`src/rtl/obstacle_spawner.sv`:
```
// Per-frame obstacle/coin spawn decision with minimum-gap enforcement and a valid/ready hand-off.
// Optional statistics counters are compiled in when SPAWNER_STATS_EN is defined.
module obstacle_spawner #(
  parameter int MIN_GAP      = 24,
  parameter int SPAWN_THRESH = 96,
  parameter int COIN_RUN     = 4
) (
  input  logic        clock,
  input  logic        reset,
  input  logic        frame_tick,
  input  logic        game_active,
  input  logic [15:0] rand_val,
  output logic        spawn_valid,
  input  logic        spawn_ready,
  output logic [1:0]  spawn_lane,
  output logic [1:0]  spawn_kind,
  output logic [7:0]  gap_cnt
`ifdef SPAWNER_STATS_EN
  ,
  output logic [15:0] obstacles_spawned,
  output logic [15:0] coins_spawned,
  output logic [15:0] ticks_dropped
`endif
);

  typedef enum logic [1:0] {
    IDLE,
    DECIDE,
    OFFER,
    COIN_WAIT
  } state_t;

  localparam logic [1:0] KIND_NONE    = 2'd0;
  localparam logic [1:0] KIND_BARRIER = 2'd1;
  localparam logic [1:0] KIND_TRAIN   = 2'd2;
  localparam logic [1:0] KIND_COIN    = 2'd3;

  // Threshold is 9 bits wide so that 256 means "always spawn when the gap allows".
  localparam logic [8:0] THRESH      = 9'(SPAWN_THRESH);
  localparam logic [7:0] GAP_MIN     = 8'(MIN_GAP);
  localparam logic [3:0] COIN_RELOAD = 4'(COIN_RUN - 1);

  state_t      state;
  logic [15:0] sample;
  logic [3:0]  coins_left;
  logic        accept;
  logic        accept_obstacle;
  logic        is_obstacle;
  logic [1:0]  decide_lane;
  logic        sample_unused;

  assign accept          = spawn_valid & spawn_ready;
  assign accept_obstacle = accept & (spawn_kind != KIND_COIN);
  assign decide_lane     = (sample[9:8] == 2'd3) ? 2'd1 : sample[9:8];
  assign is_obstacle     = (gap_cnt >= GAP_MIN) && ({1'b0, sample[7:0]} < THRESH);
  assign sample_unused   = ^{sample[15:13], sample[10]};

  // An obstacle acceptance on the same edge as a frame tick leaves the counter at zero.
  always_ff @(posedge clock or posedge reset) begin
    if (reset) begin
      gap_cnt <= 8'd0;
    end else if (accept_obstacle) begin
      gap_cnt <= 8'd0;
    end else if (frame_tick && gap_cnt != 8'hFF) begin
      gap_cnt <= gap_cnt + 8'd1;
    end
  end

  always_ff @(posedge clock or posedge reset) begin
    if (reset) begin
      state       <= IDLE;
      sample      <= 16'd0;
      coins_left  <= 4'd0;
      spawn_valid <= 1'b0;
      spawn_lane  <= 2'd0;
      spawn_kind  <= KIND_NONE;
    end else if (!game_active) begin
      state       <= IDLE;
      coins_left  <= 4'd0;
      spawn_valid <= 1'b0;
      spawn_lane  <= 2'd0;
      spawn_kind  <= KIND_NONE;
    end else begin
      case (state)
        IDLE: begin
          if (frame_tick) begin
            sample <= rand_val;
            state  <= DECIDE;
          end
        end
        DECIDE: begin
          if (is_obstacle) begin
            spawn_lane  <= decide_lane;
            spawn_kind  <= sample[11] ? KIND_TRAIN : KIND_BARRIER;
            spawn_valid <= 1'b1;
            state       <= OFFER;
          end else if (sample[12]) begin
            spawn_lane  <= decide_lane;
            spawn_kind  <= KIND_COIN;
            coins_left  <= COIN_RELOAD;
            spawn_valid <= 1'b1;
            state       <= OFFER;
          end else begin
            state <= IDLE;
          end
        end
        OFFER: begin
          // Lane and kind survive into COIN_WAIT; that is the latched run lane.
          if (accept) begin
            spawn_valid <= 1'b0;
            if (spawn_kind == KIND_COIN && coins_left != 4'd0) begin
              state <= COIN_WAIT;
            end else begin
              state      <= IDLE;
              spawn_lane <= 2'd0;
              spawn_kind <= KIND_NONE;
            end
          end
        end
        COIN_WAIT: begin
          if (frame_tick) begin
            spawn_valid <= 1'b1;
            coins_left  <= coins_left - 4'd1;
            state       <= OFFER;
          end
        end
        default: state <= IDLE;
      endcase
    end
  end

`ifdef SPAWNER_STATS_EN
  always_ff @(posedge clock or posedge reset) begin
    if (reset) begin
      obstacles_spawned <= 16'd0;
      coins_spawned     <= 16'd0;
      ticks_dropped     <= 16'd0;
    end else begin
      if (accept_obstacle) obstacles_spawned <= obstacles_spawned + 16'd1;
      if (accept && spawn_kind == KIND_COIN) coins_spawned <= coins_spawned + 16'd1;
      if (frame_tick && (state == DECIDE || state == OFFER)) ticks_dropped <= ticks_dropped + 16'd1;
    end
  end
`endif

endmodule

```
`config.mk`:
```
export PLATFORM = ihp-sg13g2
export DESIGN_NAME = obstacle_spawner
export DESIGN_NICKNAME = d
export VERILOG_FILES = /design/src/rtl/obstacle_spawner.sv
export SDC_FILE = /design/constraint.sdc
export NUM_CORES = 1
export LEC_CHECK = 0
export BUFFER_PORTS_ARGS = -buffer_cell sg13g2_buf_2
export CAP_MARGIN = 25
export CELL_PAD_IN_SITES_DETAIL_PLACEMENT = 0
export CELL_PAD_IN_SITES_GLOBAL_PLACEMENT = 2
export CORE_ASPECT_RATIO = 1.5
export CORE_UTILIZATION = 38
export CTS_CLUSTER_SIZE = 4
export DETAILED_ROUTE_END_ITERATION = 10
export HOLD_SLACK_MARGIN = 0.05
export PLACE_DENSITY = 0.95
export REMOVE_ABC_BUFFERS = 1
export SYNTH_ARGS = -nofsm -noshare
export SYNTH_HDL_FRONTEND = slang
export SYNTH_SLANG_ARGS = --single-unit
```
`constraint.sdc`:
```
create_clock -name clock -period 2.4 [get_ports clock]
set_input_delay 0.24 -clock clock [delete_from_list [all_inputs] [get_ports clock]]
set_output_delay 0.24 -clock clock [all_outputs]
set_load 0.01 [all_outputs]
```
Word level (Yosys, flattened, before mapping)
Cells that the tools add are included.
Cells by class
  $add $sub $neg: 2
  order comparisons: 2
  eq/ne operators: 17
  mux-type cells: 33
  bitwise gates (word level): 2
  reduce and logical (&&, ||, !) cells: 11
Operators by type and width (count)
  $mux W2: 17
  $ne A3 B3 Y1 const B: 6
  $mux W4: 4
  $mux W8: 2
  $reduce_and A4 Y1: 3
  $add A8 B1 Y8 const B: 1
  $eq A2 B2 Y1 const B: 4
  $ge A8 B5 Y1 const B: 1
  $lt A8 B7 Y1 const B: 1
  $ne A8 B8 Y1 const B: 1
  $pmux W2 S2: 2
  $pmux W2 S4: 1
  $pmux W4 S2: 1
  $ne A3 B1 Y1 const B: 2
  $reduce_and A3 Y1: 2
  $mux W1: 5
  $ne A4 B1 Y1 const B: 1
  $ne A4 B4 Y1 const B: 1
  $reduce_bool A4 Y1: 1
  $sub A4 B1 Y4 const B: 1
  $logic_and A1 B1 Y1: 3
  $pmux W1 S3: 1
  $and A1 B1 Y1: 2
  $eq A2 B1 Y1 const B: 1
  other kinds (3): 3
Word-level totals
  flip-flop bits (word level): 32
  logic and storage cells: 74

Longest topological paths before layout
Gate-level depths: netlist of run 1.
  depth after elaboration: 6
  mapped depth: 6
  mapped depth without buffers: 5

Worst setup path before layout of run 1
OpenSTA, ideal clock, no wires.
  path type: input -> register
  start: input frame_tick
  end: register gap_cnt[6]
  setup time: 0.122 ns
  arrival: 0.868 ns
  data required time: 2.278 ns
  path slack: 1.411 ns
  cell stages on the path: 6
  buffers on the path: 1
  path through: buf_8 -> nand4_1 -> a21oi_1 -> nand3_1 -> xor2_1 -> nor2_1
On the way
  word-level cells in the longest chain between the ends: 2
RTL lines
  from (decl): RTL line 10  | input logic frame_tick,
  $logic_and A1 B1 Y1: RTL line 64  | end else if (frame_tick && gap_cnt != 8'hFF) begin
  $reduce_bool A2 Y1 (no line)
  to (signal assigned): RTL line 65  | gap_cnt <= gap_cnt + 8'd1;
  to (decl): RTL line 17  | output logic [7:0] gap_cnt
Every way passes these cells.
A chain may end at the register's enable or synchronous reset.

Final worst setup path of run 1
  start: register gap_cnt[6]
  end: register spawn_kind[1]
On the way
  word-level cells in the longest chain between the ends: 5
  elaborated cells on any way between the ends: 7
  those cells by class: 1 x order compare; 1 x eq/ne; 3 x mux; 2 x reduce/logical
RTL lines
  $ge A8 B5 Y1 *: RTL line 55  | assign is_obstacle = (gap_cnt >= GAP_MIN) && ({1'b0, sample[7:0]} < THRESH);
  $logic_and A1 B1 Y1 *: RTL line 55
  $mux W2: RTL line 92  | if (is_obstacle) begin
  $pmux W2 S2: RTL line 84  | case (state)
  $mux W2: RTL line 77  | end else if (!game_active) begin
  to (signal assigned): RTL line 94  | spawn_kind <= sample[11] ? KIND_TRAIN : KIND_BARRIER;
  to (decl): RTL line 16  | output logic [1:0] spawn_kind,
Mark *: on every way between the ends. The rest lies on a longest branch, timed or not.

==> reports/metrics.cfg, run 1 <==
[routing]
dr_wl_metal3_microns = 1610
drc = 0
via_per_inst = 6.18
drt-initial-drc-count = 85
postRouteWirelength_microns = 4340
drt_pass1_iterations = 4
wl_metal2_microns = 2650
wl_metal4_microns = 78
routedWlPerCell_microns = 24.5
ant_nets = 0
num_vias = 1094

[timing]
hold_ws_ps = 208
fin_tns_setup_ps = 0
hold_viol = 0
clock-skew-final_ps = 7.39
tightest_slew_ps = 363
rsz0062_at_grt = no
finalCriticalPeriod_ps = 1260
maxSlewViolCount = 0
max_freq_ghz = 0.795
post-route-period-util_pct = 52.4
relSlewSlack_pct = 85.5
setup_violations = 0
drv_fanout = 0

[critical_path]
worstSetupEndpointType = flip-flop
crit_fanout = 8
slowest_stage = o21ai_1
crit_chain = nor3_2 > a221oi_1 > o21ai_1 > nand3_1 > o21ai_1
critPathMostFrequentCell = o21ai_1
cp_slowest_stage_delay_ps = 360
critPathLaunchType = flip-flop
crit_required_ps = 2460
path_class = flip-flop to flip-flop
cp.arrival_ps = 1310

[grt]
grt-ovfl-total = 0
grt_pass1_vias = 1087
grtUsageTotal_pct = 4.86
antenna_found_initial = 0
grt_pass1_wl_microns = 6950
grt_max_degree = 9

[clock_network]
clk_latency_ps = 200
post_cts_resized = 0
htree_levels = 2
cts.path.max_buffers = 2
cts_inserted_buffers = 5
clkTransAtPathRegs_ps = 50
tritoncts = done
ctsHoldBuffers = 0
clock_sinks = 26
cts_setup_buffers = 0
root_buffer = buf_4

[placed_design]
gp_congestion = 0.487
place_area_sq_um = 2650
io_buffers = 24
place_hpwl_microns = 3390

[worst_hold_path]
min_path_type = input port to flip-flop

[synth]
syn_avg_cell_area_sq_um = 17.0
ys_ff_latch = 26
ys_types = 27
ys.flop_type = dfrbpq_1
yosysTopAreaCell = dfrbpq_1
yosys.area.top_type_share_pct = 51.9
yosysSeqAreaShare_pct = 51.9
ys_warn_count = 1
syn_inst = 144
synthTopCellsByArea = dfrbpq_1 52%, nand3_1 5.2%, nor2_1 5.0%, mux2_1 4.4%, o21ai_1 4.1%
synthesis.area_sq_um = 2450

[die]
core_area_sq_um = 6170
num_rows = 25
die-area_sq_um = 13400
fp.dieH_microns = 133
die_x_microns = 101
start_util_pct = 39.8
num_tap_cells = 0
ios = 34

[power_and_ir_drop]
power.total_uw = 1170
power_density_nw_per_um2 = 429
p_leak_uw = 0.223
ir_drop_uv = 2300

[cells_and_area]
layout_common_cells = 26 x dfrbpq_1, 24 x buf_2, 17 x nor2_1, 14 x nand3_1, 12 x nand2_1
multiInputGateArea_sq_um = 1050
antenna_cells = 0
layout_commonest_cell = dfrbpq_1
drive_above_1_share_pct = 18.1
post-route-cell-area_sq_um = 2730
synthToLayoutAreaGrowth_pct = 11.2
nets = 198
seq_area_sq_um = 1270
nFillCells = 393

[run_status]
status = complete, no violations

[job]
maxCapViolations = 0

## routing by layer
layer	vias up	part of all wire, %	GRT usage, %
Metal1	589	-	-
Metal2	486	61	13.4
Metal3	17	37	6.64
Metal4	2	1.8	0
Metal5	-	0.069	0
## path summary, 6_finish.rpt
| check | from | end | slack (ps) | cells past startpoint |
|---|---|---|---|---|
| worst max-delay path | gap_cnt[6]$_DFFE_PP0P_ | spawn_kind[1]$_DFFE_PP0P_ | 1140 | 5 |
| worst min-delay path | rand_val[8] | sample[8]$_DFFE_PP0P_ | 210 | 3 |
| worst max register to register | gap_cnt[6]$_DFFE_PP0P_ | spawn_kind[1]$_DFFE_PP0P_ | 1140 | 5 |
| worst min register to register | spawn_lane[1]$_DFFE_PP0P_ | spawn_lane[1]$_DFFE_PP0P_ | 290 | 2 |
| max in group asynchronous | reset | gap_cnt[1]$_DFFE_PP0P_ | 1450 | 5 |
| min in group asynchronous | reset | sample[11]$_DFFE_PP0P_ | 290 | 2 |
## critical path: cells and delay by family, from the launching register on
kind            cells  cell delay [ps]
flops               1              240
compound gates      3              610
simple gates        2              280
## cell type report
cell class / count / area share [%]
flip-flops and latches: 26 / 46.7
multi-input cells: 105 / 38.6
repair buffers: 31 / 9.84
clock buffers: 5 / 2.66
inverters: 8 / 1.80
clock inverters: 2 / 0.399
## power breakdown
part / internal, uW / switching, uW
sequential: 715 / 65.4
combinational: 109 / 111
clock: 79.6 / 91.7
total: 904 / 268
## cell usage after synthesis (2+ instances only)
| library cell | number |
|---|---|
| dfrbpq_1 | 26 |
| nand4_1 | 4 |
| xor2_1 | 6 |
| a21oi_1 | 6 |
| a221oi_1 | 4 |
| mux2_1 | 6 |
| nand2b_1 | 3 |
| nor2_1 | 17 |
| o21ai_1 | 11 |
| inv_1 | 7 |
| or2_1 | 3 |
| nor3_1 | 7 |
| nand2_1 | 12 |
| nand3_1 | 14 |
| buf_8 | 2 |
| and2_1 | 5 |
## stage by stage
stage               cells  util, %  setup slack, ps
floorplan             139        -             1340
global placement      170     42.9             1180
detailed placement    170     42.9             1110
CTS                   177     44.2             1120
global route          177     44.2              978
finish                177     44.2             1140
## sequential cells by signal, summed over array words and instances, names as in the netlist
| register | cells |
|---|---|
| coins_left | 4 |
| gap_cnt | 8 |
| spawn_lane | 2 |
| sample | 7 |
| spawn_valid | 1 |
| spawn_kind | 2 |
| state | 2 |
## kinds of logic (layout without fill, tap and decap cells)
family	Yosys count	after routing	share of synthesized area [%]
compound gates	22	22	9.16
xor+xnor	7	7	4.14
buf+inv	13	46	5.17
flops	26	26	51.9
mux	6	6	4.43
simple gates	70	70	25.2
(Power assumes the default switching activity.)
==> inputs of run 2 (changes only) <==
--- a/config.mk
+++ b/config.mk
@@ -10,11 +10,11 @@
 export CELL_PAD_IN_SITES_DETAIL_PLACEMENT = 0
 export CELL_PAD_IN_SITES_GLOBAL_PLACEMENT = 2
 export CORE_ASPECT_RATIO = 1.5
-export CORE_UTILIZATION = 38
+export CORE_UTILIZATION = 35
 export CTS_CLUSTER_SIZE = 4
 export DETAILED_ROUTE_END_ITERATION = 10
 export HOLD_SLACK_MARGIN = 0.05
-export PLACE_DENSITY = 0.95
+export PLACE_DENSITY = 0.9
 export REMOVE_ABC_BUFFERS = 1
 export SYNTH_ARGS = -nofsm -noshare
 export SYNTH_HDL_FRONTEND = slang
==> constraint.sdc (replaced) <==
create_clock -name clock -period 1.3 [get_ports clock]
set_input_delay 0.13 -clock clock [delete_from_list [all_inputs] [get_ports clock]]
set_output_delay 0.13 -clock clock [all_outputs]
set_load 0.01 [all_outputs]
==> run 2 against run 1 <==
- fmax up 9.2%
- clock power up 87%
- largest power group unchanged
- worst hold slack worse by 110 ps
- register-to-register slack got worse by 990 ps
- highest routed layer is now Metal4
- via count is 2.9% higher
- design area up 1.1%
- critical path type unchanged
- clock-buffer cell count is the same
==> reports/metrics.cfg, run 2 (synthesis results as in run 1) <==
[critical_path]
crit_fanout = 5
critPathMostFrequentCell = a221oi_1
critPathLaunchType = flip-flop
path_class = flip-flop to flip-flop
slowest_stage = a221oi_1
cp_slowest_stage_delay_ps = 260
cp.arrival_ps = 1220
critPathBufInv = 0
worstSetupEndpointType = flip-flop
rr_startpoint = gap_cnt[6]$_DFFE_PP0P_
cp-startpoint = gap_cnt[6]$_DFFE_PP0P_
crit_required_ps = 1370
critPathTopFamily = compound AO/OA/AOI/OAI gates
crit_chain = nor3_2 > a221oi_1 > a221oi_1 > a21oi_1 > nor3_1

[routing]
ant_nets = 0
wl_metal2_microns = 2700
wl_metal4_microns = 118
postRouteWirelength_microns = 4420
dr_wl_metal3_microns = 1600
num_vias = 1126
via_per_inst = 6.22
routedWlPerCell_microns = 24.4
drt-initial-drc-count = 54
drc = 0
drt_pass1_iterations = 4

[worst_hold_path]
hold_start = rand_val[8]
min_path_type = input port to flip-flop

[die]
ios = 34
num_tap_cells = 0
num_rows = 26
start_util_pct = 36.9
die_x_microns = 103
die-area_sq_um = 14200
fp.dieH_microns = 138
core_area_sq_um = 6650

[grt]
grt_pass1_vias = 1143
grt-ovfl-total = 0
antenna_found_initial = 0
grt_pass1_wl_microns = 7340
grt_max_degree = 9
grtUsageTotal_pct = 4.72

[timing]
max_freq_ghz = 0.868
fin_tns_setup_ps = 0
clock-skew-final_ps = 1.67
drv_fanout = 0
rsz0062_at_grt = no
setup_violations = 0
hold_viol = 0
post-route-period-util_pct = 88.6
tightest_slew_ps = 328
finalCriticalPeriod_ps = 1150
relSlewSlack_pct = 86.9
maxSlewViolCount = 0

[clock_network]
cts_setup_buffers = 0
htree_levels = 2
tritoncts = done
cts.path.max_buffers = 2
clkTransAtPathRegs_ps = 50
ctsHoldBuffers = 0
post_cts_resized = 0
cts_inserted_buffers = 5
root_buffer = buf_4
clk_latency_ps = 190
clock_sinks = 26

[run_status]
status = complete, no violations

[cells_and_area]
largest_reg_flops = 8
antenna_cells = 0
drive_above_1_share_pct = 17.7
largest-register = gap_cnt
nFillCells = 423
seq_area_sq_um = 1270
synthToLayoutAreaGrowth_pct = 12.3
nets = 202
multiInputGateArea_sq_um = 1050
layout_commonest_cell = dfrbpq_1
post-route-cell-area_sq_um = 2760
layout_common_cells = 26 x dfrbpq_1, 24 x buf_2, 17 x nor2_1, 14 x nand3_1, 12 x nand2_1
reg_top3 = gap_cnt (8), sample (7), coins_left (4)

[power_and_ir_drop]
p_leak_uw = 0.253
power_density_nw_per_um2 = 790
ir_drop_uv = 4440
power.total_uw = 2180

[job]
maxCapViolations = 0

[placed_design]
place_area_sq_um = 2670
place_hpwl_microns = 3490
gp_congestion = 0.464
io_buffers = 24

run 2: path summary, 6_finish.rpt:
kind	slack, ps	end	cells after the start
setup / recovery	150	coins_left[1]$_DFFE_PP0P_	5
min in group asynchronous	250	sample[6]$_DFFE_PP0P_	2
hold reg to reg	300	spawn_lane[0]$_DFFE_PP0P_	2
hold / removal	100	sample[8]$_DFFE_PP0P_	3
max in group asynchronous	730	coins_left[3]$_DFFE_PP0P_	3
setup reg to reg	150	coins_left[1]$_DFFE_PP0P_	5
run 2: cell type report:
class	count	share of cell area, %
clock buffers	5	2.63
repair buffers	35	10.8
clock inverters	2	0.395
inverters	8	1.78
flip-flops and latches	26	46.2
multi-input cells	105	38.2
run 2: tightest hold or removal path, delay by kind of cell:
| family | cells | cell delay [ps] |
|---|---|---|
| simple gates | 1 | 30 |
| compound gates | 1 | 40 |
| buf+inv | 1 | 60 |
run 2: power breakdown:
group / internal, uW / total, uW / switching, uW
logic: 210 / 431 / 221
registers: 1320 / 1430 / 108
clock network: 147 / 319 / 172
total: 1680 / 2180 / 502
run 2: metrics by stage:
step / setup WS, ps / utilization (%) / instances / hold slack [ps]
finish: 148 / 41.5 / 181 / 97.5
global route: 44.9 / 41.5 / 181 / 88.2
CTS: 136 / 41.5 / 181 / 89.9
floorplan: 239 / - / 139 / 215
detailed placement: 159 / 40.2 / 174 / 281
global placement: 216 / 40.2 / 174 / 278
run 2: metal layers:
metal	global-route usage (%)	up-vias	share of wire (%)
Metal2	13.9	504	61
Metal4	0	0	2.7
Metal3	5.97	23	36
Metal5	0	-	0
Metal1	-	599	-
==> inputs of run 3 (changes only) <==
--- a/config.mk
+++ b/config.mk
@@ -5,12 +5,12 @@
 export SDC_FILE = /design/constraint.sdc
 export NUM_CORES = 1
 export LEC_CHECK = 0
+export ABC_AREA = 1
 export BUFFER_PORTS_ARGS = -buffer_cell sg13g2_buf_2
 export CAP_MARGIN = 25
 export CELL_PAD_IN_SITES_DETAIL_PLACEMENT = 0
 export CELL_PAD_IN_SITES_GLOBAL_PLACEMENT = 2
-export CORE_ASPECT_RATIO = 1.5
-export CORE_UTILIZATION = 35
+export CORE_UTILIZATION = 34
 export CTS_CLUSTER_SIZE = 4
 export DETAILED_ROUTE_END_ITERATION = 10
 export HOLD_SLACK_MARGIN = 0.05
==> run 3 against run 2 <==
- power increased by 13%
- design area increased by 6.4%
- clock power about the same
- clock-buffer cell count unchanged
- utilization decreased by 1.3 points
- sequential power increased by 9.8%
- via count increased by 6.7%
==> reports/metrics.cfg, run 3 <==
[routing]
dr_wl_metal3_microns = 2200
drt-initial-drc-count = 30
top_layer = Metal4
wl_metal2_microns = 2200
postRouteWirelength_microns = 4450
ant_nets = 0
drt_pass1_iterations = 4
drc = 0
routedWlPerCell_microns = 20.6
num_vias = 1201
via_per_inst = 5.56
wl_metal4_microns = 57

[placed_design]
gp_congestion = 0.465
place_area_sq_um = 2850
place_hpwl_microns = 3460
io_buffers = 24
place_inst = 209

[grt]
antenna_found_initial = 0
grt_pass1_wl_microns = 7520
grt_pass1_vias = 1286
grt-ovfl-total = 0
grtUsageTotal_pct = 4.27
grt_max_degree = 9

[clock_network]
ctsHoldBuffers = 0
cts.path.max_buffers = 2
tritoncts = done
post_cts_resized = 0
root_buffer = buf_4
clk_latency_ps = 190
cts_setup_buffers = 0
htree_levels = 2
clock_sinks = 26
clkTransAtPathRegs_ps = 50
cts_inserted_buffers = 5

[synth]
ys_types = 23
yosysSeqAreaShare_pct = 48.2
synthTopCellsByArea = dfrbpq_1 48%, nand2_1 11%, nand3_1 7.5%, nor2_1 5.8%, a21oi_1 3.8%
ys_warn_count = 1
yosysTopAreaCell = dfrbpq_1
yosys.area.top_type_share_pct = 48.2
ys.flop_type = dfrbpq_1
ys_ff_latch = 26
yosysMostFrequentCell = nand2_1
syn_inst = 181
synthesis.area_sq_um = 2640
synth_commonest_cells = 40 x nand2_1, 26 x dfrbpq_1, 22 x nand3_1
syn_avg_cell_area_sq_um = 14.6

[power_and_ir_drop]
power.switching_uw = 614
p_comb_share_pct = 23.4
pwr-share-seq_pct = 63.7
power_density_nw_per_um2 = 841
power.total_uw = 2470
switching_share_pct = 24.9
p_leak_uw = 0.278
p_clk_share_pct = 12.9
p_int_uw = 1850
ir_drop_uv = 7920

[die]
ios = 34
num_rows = 22
fp.dieH_microns = 123
core_area_sq_um = 7300
start_util_pct = 36.2
die-area_sq_um = 15200
num_tap_cells = 0
die_x_microns = 123

[cells_and_area]
postLayoutCoreUtil_pct = 40.2
drive_above_1_share_pct = 18.1
nFillCells = 495
layout_common_cells = 40 x nand2_1, 26 x dfrbpq_1, 25 x buf_2, 22 x nand3_1, 21 x nor2_1
largest-register = gap_cnt
stdcell_count = 216
nets = 237
synthToLayoutAreaGrowth_pct = 11.0
largest_reg_flops = 8
reg_top3 = gap_cnt (8), sample (7), coins_left (4)
layout_commonest_cell = nand2_1
antenna_cells = 0
post-route-cell-area_sq_um = 2930

[timing]
rsz0062_at_grt = no
maxSlewViolCount = 0
setup_violations = 0
max_freq_ghz = 0.873
hold_viol = 0
post-route-period-util_pct = 88.1
fin_tns_setup_ps = 0
tightest_slew_ps = 256
drv_fanout = 0
finalCriticalPeriod_ps = 1150
clock-skew-final_ps = 9.21
relSlewSlack_pct = 89.8

[critical_path]
critPathMostFrequentCell = nand3_1
critPathBufInv = 1
crit_fanout = 6
worstSetupEndpointType = flip-flop
crit_chain = nand3_1 > nor3_2 > nand3_1 > buf_1 > nand4_1 > nand2_1
cp_slowest_stage_delay_ps = 260
crit_required_ps = 1370
cp.arrival_ps = 1220
slowest_stage = dfrbpq_1
critPathTopFamily = simple AND/OR/NAND/NOR gates
path_class = flip-flop to flip-flop
critPathLaunchType = flip-flop

[worst_hold_path]
min_path_type = input port to flip-flop

[run_status]
status = complete, no violations

[job]
maxCapViolations = 0

run 3: changes by cell type in the layout (fill, tap and decap cells not counted), moves of 4 or more:
| cell | delta |
|---|---|
| nand2_2 | +5 |
| nand3_1 | +8 |
| nor3_1 | -5 |
| inv_1 | +9 |
| xor2_1 | -5 |
| a221oi_1 | -4 |
| a21oi_1 | +5 |
| nor2b_1 | +5 |
| and2_1 | -4 |
| nor2_1 | +4 |
| buf_1 | -4 |
| nand2_1 | +28 |
| o21ai_1 | -6 |
run 3: final cells by class:
class                           instances  area [sq um]  area share, %
Sequential cell                        26          1270           43.4
Multi-Input combinational cell        133          1200           40.8
Timing Repair Buffer                   32           278           9.46
Inverter                               18           102           3.46
Clock buffer                            5          72.6           2.47
Clock inverter                          2          10.9          0.371
run 3: final timing paths:
path	startpoint	endpoint	slack (ps)	cells after the start
worst max-delay path	gap_cnt[0]$_DFFE_PP0P_	gap_cnt[1]$_DFFE_PP0P_	150	6
worst min-delay path	rand_val[11]	sample[11]$_DFFE_PP0P_	120	3
worst max register to register	gap_cnt[0]$_DFFE_PP0P_	gap_cnt[1]$_DFFE_PP0P_	150	6
worst min register to register	sample[9]$_DFFE_PP0P_	sample[9]$_DFFE_PP0P_	300	2
max in group asynchronous	reset	spawn_kind[0]$_DFFE_PP0P_	710	3
min in group asynchronous	reset	gap_cnt[5]$_DFFE_PP0P_	300	2
run 3: worst reg2reg max path, stage delays in order, from the launching register on:
cell      delay [ps]
dfrbpq_1         260
nand3_1          200
nor3_2           150
nand3_1          140
buf_1            160
nand4_1           60
nand2_1           50
run 3: cells by family (layout without fill, tap and decap cells):
family,count (synthesis),in the layout,synth area share (%)
AND/OR/NAND/NOR,108,108,34.2
XOR/XNOR,4,4,2.20
flip-flops,26,26,48.2
multiplexers,5,5,3.43
buffers and inverters,22,57,6.52
AO/OA/AOI/OAI,16,16,5.49
run 3: layer usage:
| layer | vias up | global-route usage [%] |
|---|---|---|
| Metal1 | 680 | - |
| Metal2 | 511 | 9.72 |
| Metal3 | 10 | 7.60 |
| Metal4 | 0 | 0 |
| Metal5 | - | 0 |
run 3: power by group through the flow:
stage	combinational (uW)	sequential, uW	clock [uW]
after floorplan	368	1580	0
after global placement	582	1590	0
after detailed placement	580	1590	0
after CTS	585	1580	334
after global routing	650	1610	364
final	576	1570	319
run 3: stage by stage:
stage               hold WS [ps]  setup WS, ps
CTS                          108           152
global placement             283           197
finish                       117           155
detailed placement           287           183
floorplan                    239           243
global route                 105          41.7
